==> config.mk <==
export PLATFORM = asap7
export DESIGN_NAME = div_sched
export DESIGN_NICKNAME = d
export VERILOG_FILES = /design/src/rtl/div_sched_pkg.sv /design/src/rtl/div_sched_cnt.sv /design/src/rtl/div_sched.sv
export SDC_FILE = /design/constraint.sdc
export NUM_CORES = 1
export LEC_CHECK = 0
export BUFFER_PORTS_ARGS = -buffer_cell BUFx2_ASAP7_75t_R
export CAP_MARGIN = 40
export CORE_MARGIN = 2
export CORE_UTILIZATION = 59
export CORNER = WC
export CTS_CLUSTER_DIAMETER = 30
export DETAILED_ROUTE_END_ITERATION = 6
export PLACE_DENSITY = 0.81
export SYNTH_ARGS = -nofsm -noshare
export SYNTH_HDL_FRONTEND = slang
export SYNTH_SLANG_ARGS = --single-unit
==> constraint.sdc <==
# times in ps, capacitances in fF
create_clock -name clk -period 736 [get_ports clk]
set_input_delay 147.2 -clock clk [delete_from_list [all_inputs] [get_ports clk]]
set_output_delay 147.2 -clock clk [all_outputs]
set_load 0.5 [all_outputs]
==> src/rtl/div_sched_pkg.sv <==
// div_sched_pkg: shared types and constants for the div_sched divider scheduler.
//   state_t      - scheduler state (IDLE, RUN, DRAIN)
//   CNT_W_DEF    - default ratio/counter width
//   DEF_DIV_DEF  - default ratio loaded at reset
//   half_ceil()  - high-phase length ceil(n/2) of a period of n cycles
package div_sched_pkg;

    localparam int unsigned CNT_W_DEF   = 8;
    localparam int unsigned DEF_DIV_DEF = 5;

    typedef enum logic [1:0] {
        ST_IDLE  = 2'd0,
        ST_RUN   = 2'd1,
        ST_DRAIN = 2'd2
    } state_t;

    // ceil(n/2) written so it cannot overflow for n = 2^32-1
    function automatic int unsigned half_ceil(input int unsigned n);
        return (n / 2) + (n & 32'd1);
    endfunction

endpackage

==> src/rtl/div_sched_cnt.sv <==
// div_sched_cnt: period counter, end-of-period detect and output decode.
// Ports:
//   clk, rst  - clock, synchronous active-high reset
//   run       - 1 while the scheduler is in RUN or DRAIN
//   cur_div   - ratio N currently in effect (1..2^CNT_W-1)
//   cnt       - position within the period, 0..N-1 (0 when not running)
//   at_end    - cnt is at N-1 while running (period boundary next edge)
//   clk_en    - one-cycle strobe on the last cycle of each period
//   clk_div   - divided level, high for the first ceil(N/2) cycles
module div_sched_cnt
    import div_sched_pkg::*;
#(
    parameter int unsigned CNT_W = CNT_W_DEF
) (
    input  logic             clk,
    input  logic             rst,
    input  logic             run,
    input  logic [CNT_W-1:0] cur_div,
    output logic [CNT_W-1:0] cnt,
    output logic             at_end,
    output logic             clk_en,
    output logic             clk_div
);

    logic [CNT_W-1:0] half;

    // Output decode from registers only; nothing here sees module inputs
    // other than the registered run qualifier and ratio.
    always_comb begin
        half    = CNT_W'(half_ceil(32'(cur_div)));
        at_end  = run && (cnt == (cur_div - CNT_W'(1)));
        clk_en  = at_end;
        clk_div = run && (cnt < half);
    end

    // Counter: held at 0 when idle, wraps to 0 at each boundary.
    always_ff @(posedge clk) begin
        if (rst) begin
            cnt <= '0;
        end else if (!run || at_end) begin
            cnt <= '0;
        end else begin
            cnt <= cnt + CNT_W'(1);
        end
    end

endmodule

==> src/rtl/div_sched.sv <==
// div_sched: programmable clock-enable divider scheduler.
// Ratio changes are queued in a one-entry slot and applied only at a period
// boundary, so every clk_en period is exactly the ratio in effect.
// Ports:
//   clk, rst             - clock, synchronous active-high reset
//   enable               - run request (level)
//   req_valid/req_div    - new-ratio request; req_ready = slot free
//   busy                 - scheduler not IDLE
//   clk_en               - strobe on the last cycle of each period
//   clk_div              - divided level, ceil(N/2) high
//   cur_div              - ratio in effect
//   err                  - one-cycle pulse after a ratio-0 request is accepted
// Optional (macro DIV_SCHED_PHASE_EN):
//   phase                - current counter value
//   wrap_cnt             - 16-bit count of clk_en strobes
module div_sched
    import div_sched_pkg::*;
#(
    parameter int unsigned CNT_W   = CNT_W_DEF,
    parameter int unsigned DEF_DIV = DEF_DIV_DEF
) (
    input  logic             clk,
    input  logic             rst,
    input  logic             enable,
    input  logic             req_valid,
    input  logic [CNT_W-1:0] req_div,
    output logic             req_ready,
    output logic             busy,
    output logic             clk_en,
    output logic             clk_div,
    output logic [CNT_W-1:0] cur_div,
    output logic             err
`ifdef DIV_SCHED_PHASE_EN
    ,
    output logic [CNT_W-1:0] phase,
    output logic [15:0]      wrap_cnt
`endif
);

    state_t           state;
    logic             pend_valid;
    logic [CNT_W-1:0] pend_div;
    logic [CNT_W-1:0] cnt;
    logic             at_end;
    logic             run;
    logic             accept;
    logic             req_zero;

    assign run       = (state != ST_IDLE);
    assign busy      = run;
    assign req_ready = !pend_valid;
    assign accept    = req_valid && req_ready;
    assign req_zero  = (req_div == '0);

    div_sched_cnt #(
        .CNT_W   (CNT_W)
    ) u_cnt (
        .clk     (clk),
        .rst     (rst),
        .run     (run),
        .cur_div (cur_div),
        .cnt     (cnt),
        .at_end  (at_end),
        .clk_en  (clk_en),
        .clk_div (clk_div)
    );

    // FSM, pending slot and ratio update.
    always_ff @(posedge clk) begin
        if (rst) begin
            state      <= ST_IDLE;
            cur_div    <= CNT_W'(DEF_DIV);
            pend_valid <= 1'b0;
            pend_div   <= '0;
            err        <= 1'b0;
        end else begin
            err <= accept && req_zero;

            case (state)
                ST_IDLE: begin
                    if (enable) begin
                        state <= ST_RUN;
                    end
                end
                ST_RUN: begin
                    if (!enable) begin
                        state <= ST_DRAIN;
                    end
                end
                ST_DRAIN: begin
                    // Re-enable resumes without restarting the period.
                    if (enable) begin
                        state <= ST_RUN;
                    end else if (at_end) begin
                        state <= ST_IDLE;
                    end
                end
                default: begin
                    state <= ST_IDLE;
                end
            endcase

            if (!run) begin
                // No period in progress: a ratio takes effect at once.
                if (accept && !req_zero) begin
                    cur_div <= req_div;
                end
            end else if (at_end) begin
                // Boundary: pending ratio wins; a request landing on this
                // cycle (slot necessarily empty) applies here too.
                if (pend_valid) begin
                    cur_div <= pend_div;
                end else if (accept && !req_zero) begin
                    cur_div <= req_div;
                end
                pend_valid <= 1'b0;
            end else if (accept && !req_zero) begin
                pend_valid <= 1'b1;
                pend_div   <= req_div;
            end
        end
    end

`ifdef DIV_SCHED_PHASE_EN
    assign phase = cnt;

    // Strobe counter, wraps naturally at 16 bits.
    always_ff @(posedge clk) begin
        if (rst) begin
            wrap_cnt <= '0;
        end else if (clk_en) begin
            wrap_cnt <= wrap_cnt + 16'd1;
        end
    end
`else
    logic cnt_unused;
    assign cnt_unused = ^cnt;
`endif

endmodule

==> key figures <==
Run status
  – Status: finished clean

Final layout
  – Most common cell after layout, fill and taps aside: BUFx2
  – Ant diodes: 0
  – Commonest non-fill, non-tap cells in the layout: BUFx2, INVx1, DFFHQNx1
  – Syn-to-layout area delta: 2.79%
  – Layout Nets: 266
  – Layout Utilization: 64.0%
  – Final Non-Filler Cells: 304
  – Share of layout cells above drive strength 1: 44.8%

Worst setup path
  – Critical Path Start: cur_div[2]$_SDFFE_PP1P_
  – CP arrival: 576 ps
  – Worst Path Required: 589 ps
  – Critical path endpoint category: primary output
  – Critical Path Max Stage Delay: 126 ps
  – CP bufs+invs: 1
  – Critical path fanouts, max: 8
  – Slowest CP cell: DFFHQNx1
  – Worst setup path class: reg2out
  – Worst path cell trace: OR5x1 > OR3x1 > OR3x1 > OA211x2 > OA211x2 > OA21x2 > BUFx2
  – Startpoint types: register
  – Worst R2R Start: cur_div[1]$_SDFFE_PP0P_
  – CP delay by family, top: simple AND/OR/NAND/NOR gates

Detailed routing
  – WL M3: 284 um
  – Drt first pass iters: 3
  – WL M4: 47 um
  – Initial drt markers: 73
  – Wire length per cell: 1.91 um
  – DRT M2 WL: 232 um
  – # DRC: 0
  – Drt via density: 7.30
  – Routed vias: 2220
  – Routed Antenna Nets: 0
  – Routed wire length: 580 um

Job
  – Max Cap Viol: 0

Floorplan
  – Num rows: 26
  – DIE HEIGHT: 11.3 um
  – Starting Density: 62.3%
  – Ports: 25
  – Die area: 129 um^2
  – Chip Width: 11.3 um
  – Core outline area: 51.2 um^2

Synthesis
  – Post-synthesis sequential area ratio: 25.6%
  – Synthesized area: 31.9 um^2
  – Post-Syn Instances: 248
  – Ys Warns: 1
  – Flop and latch count out of synthesis: 28
  – Netlist cell types: 34
  – Syn nets: 260
  – Avg Cell Area, Syn: 0.129 um^2

Clock network
  – CTS Root Cell: BUFx2
  – Post-cts resize count: 0
  – CTS tree: built
  – CTS Sinks: 28
  – Clock latency on the worst-skew pair: 76 ps
  – Setup Fix Bufs, Post-CTS: 0
  – Htree depth: 1
  – Clock-pin transition on the worst setup and hold timing paths: 69 ps
  – Hold-fix buffers at CTS: 0
  – Clock buffer depth: 2
  – Inserted Clock Buffers: 3

Timing
  – Final Max Tran Viols: 0
  – Worst Max-Slew Pin Slew: 183 ps
  – Clk_skew: 8.72 ps
  – Final Cycle Share: 98.2%
  – Fmax: 1.38 GHz
  – Final worst path period need: 723 ps
  – Final Setup Violations: 0
  – Hold Vio Cnt, Final: 0
  – RSZ-0062 raised after global routing: false
  – Slew HR: 42.7%
  – Final setup TNS: 0 ps

GRT
  – Global Route Usage Sum: 5.61%
  – GRT overflow: 0
  – Largest net degree at the start of global routing: 18
  – Vias in the first global route: 2038
  – First-pass GRT wire length: 957 um

Place
  – Hpwl dp: 450 um
  – # port buffers: 24
  – Placed Instances: 301
  – Routability-driven placement congestion ratio: 0.564

Pwr
  – Tot Pwr: 78.7 uW
  – Pwr dens: 2400 nW/um^2
  – Peak VDD IR: 0.747 mV
  – LEAKAGE: 394 nW

Min path
  – Hold Path Class: in2reg
  – Worst Hold Launch: req_valid
==> cells in the mapped netlist (all sizes together) <==
library cell  count  area [um^2]
INV              29         1.28
DFFHQN           28         8.16
BUF              27         2.89
OA211            27         3.15
AND2             13         1.14
OR3              13         1.14
NOR2             11        0.962
AO211            10         2.33
NAND2            10        0.933
AO21              9        0.787
OA21              9        0.919
XNOR2             9         1.47
AND3              6        0.525
OAI21             6        0.700
OR2               6        0.525
AOI211            5        0.875
AOI21             5        0.583
OR4               4        0.408
OR5               4        0.467
XOR2              4        0.642
AO32              3        0.350
AND4              2        0.204
NAND3             2        0.321
AND5              1        0.292
AO221             1        0.146
AO22              1        0.131
AO31              1        0.233
MAJ               1        0.131
OA222             1        0.175
==> path summary, 6_finish.rpt <==
path | endpoint | slack (ps) | depth (start not counted)
min | err$_SDFF_PP0_ | 91 | 2
max | clk_div | 13 | 7
max reg2reg | u_cnt.cnt[7]$_SDFF_PP0_ | 132 | 7
min reg2reg | pend_div[6]$_SDFFE_PP0P_ | 112 | 2
==> worst register-to-register path: stages, from the launching register on <==
cell      delay, ps
DFFHQNx1         94
BUFx2            52
XNOR2x1          50
XNOR2x1          40
OR5x1            80
AOI211x1         94
AOI211x1        128
AND2x2           67
==> where the power goes <==
group	internal [mW]	switching [mW]	leakage (nW)
sequential	0.0380	0.00235	75.1
clock	0.00332	0.00982	2.83
combinational	0.0122	0.0126	316
==> per-layer routing <==
layer | track usage [%] | part of all wire (%)
M2 | 13.2 | 40
M3 | 11.2 | 49
M4 | 1.53 | 8.1
M5 | 1.18 | 2.6
M6 | 0 | 0
M7 | 0 | 0
==> state kept, by name (all words and copies together), names as in the netlist <==
signal      flops
u_cnt.cnt       8
pend_valid      1
state           2
cur_div         8
pend_div        8
err             1
==> cell type report <==
| cell class | instances | area (um^2) |
|---|---|---|
| Timing Repair Buffer | 28 | 2.04 |
| Fill cell | 295 | 18.4 |
| Tap cell | 52 | 1.52 |
| Multi-Input combinational cell | 164 | 19.5 |
| Inverter | 29 | 1.28 |
| Clock buffer | 3 | 0.219 |
| Sequential cell | 28 | 8.16 |
==> through the flow <==
stage               hold slack [ps]  area (um^2)  setup slack [ps]
detailed placement              113         32.5               111
floorplan                       111         31.9               147
global route                   89.2         32.8              1.40
global placement                113         32.5               117
finish                         90.6         32.8              13.2
CTS                            90.0         32.8              12.6
==> logic make-up (layout without fill, tap and decap cells) <==
logic type	Yosys count	after routing	share of synthesized area, %
DFF	28	28	25.6
AOI/OAI and AO/OA	78	78	32.6
xor gates and xnor gates	13	13	6.63
buffers and inverters	56	60	13.1
and+or+nand+nor	72	72	21.7
adders and majority gates	1	1	0.412
No activity file was read; power rests on OpenSTA's default activity.
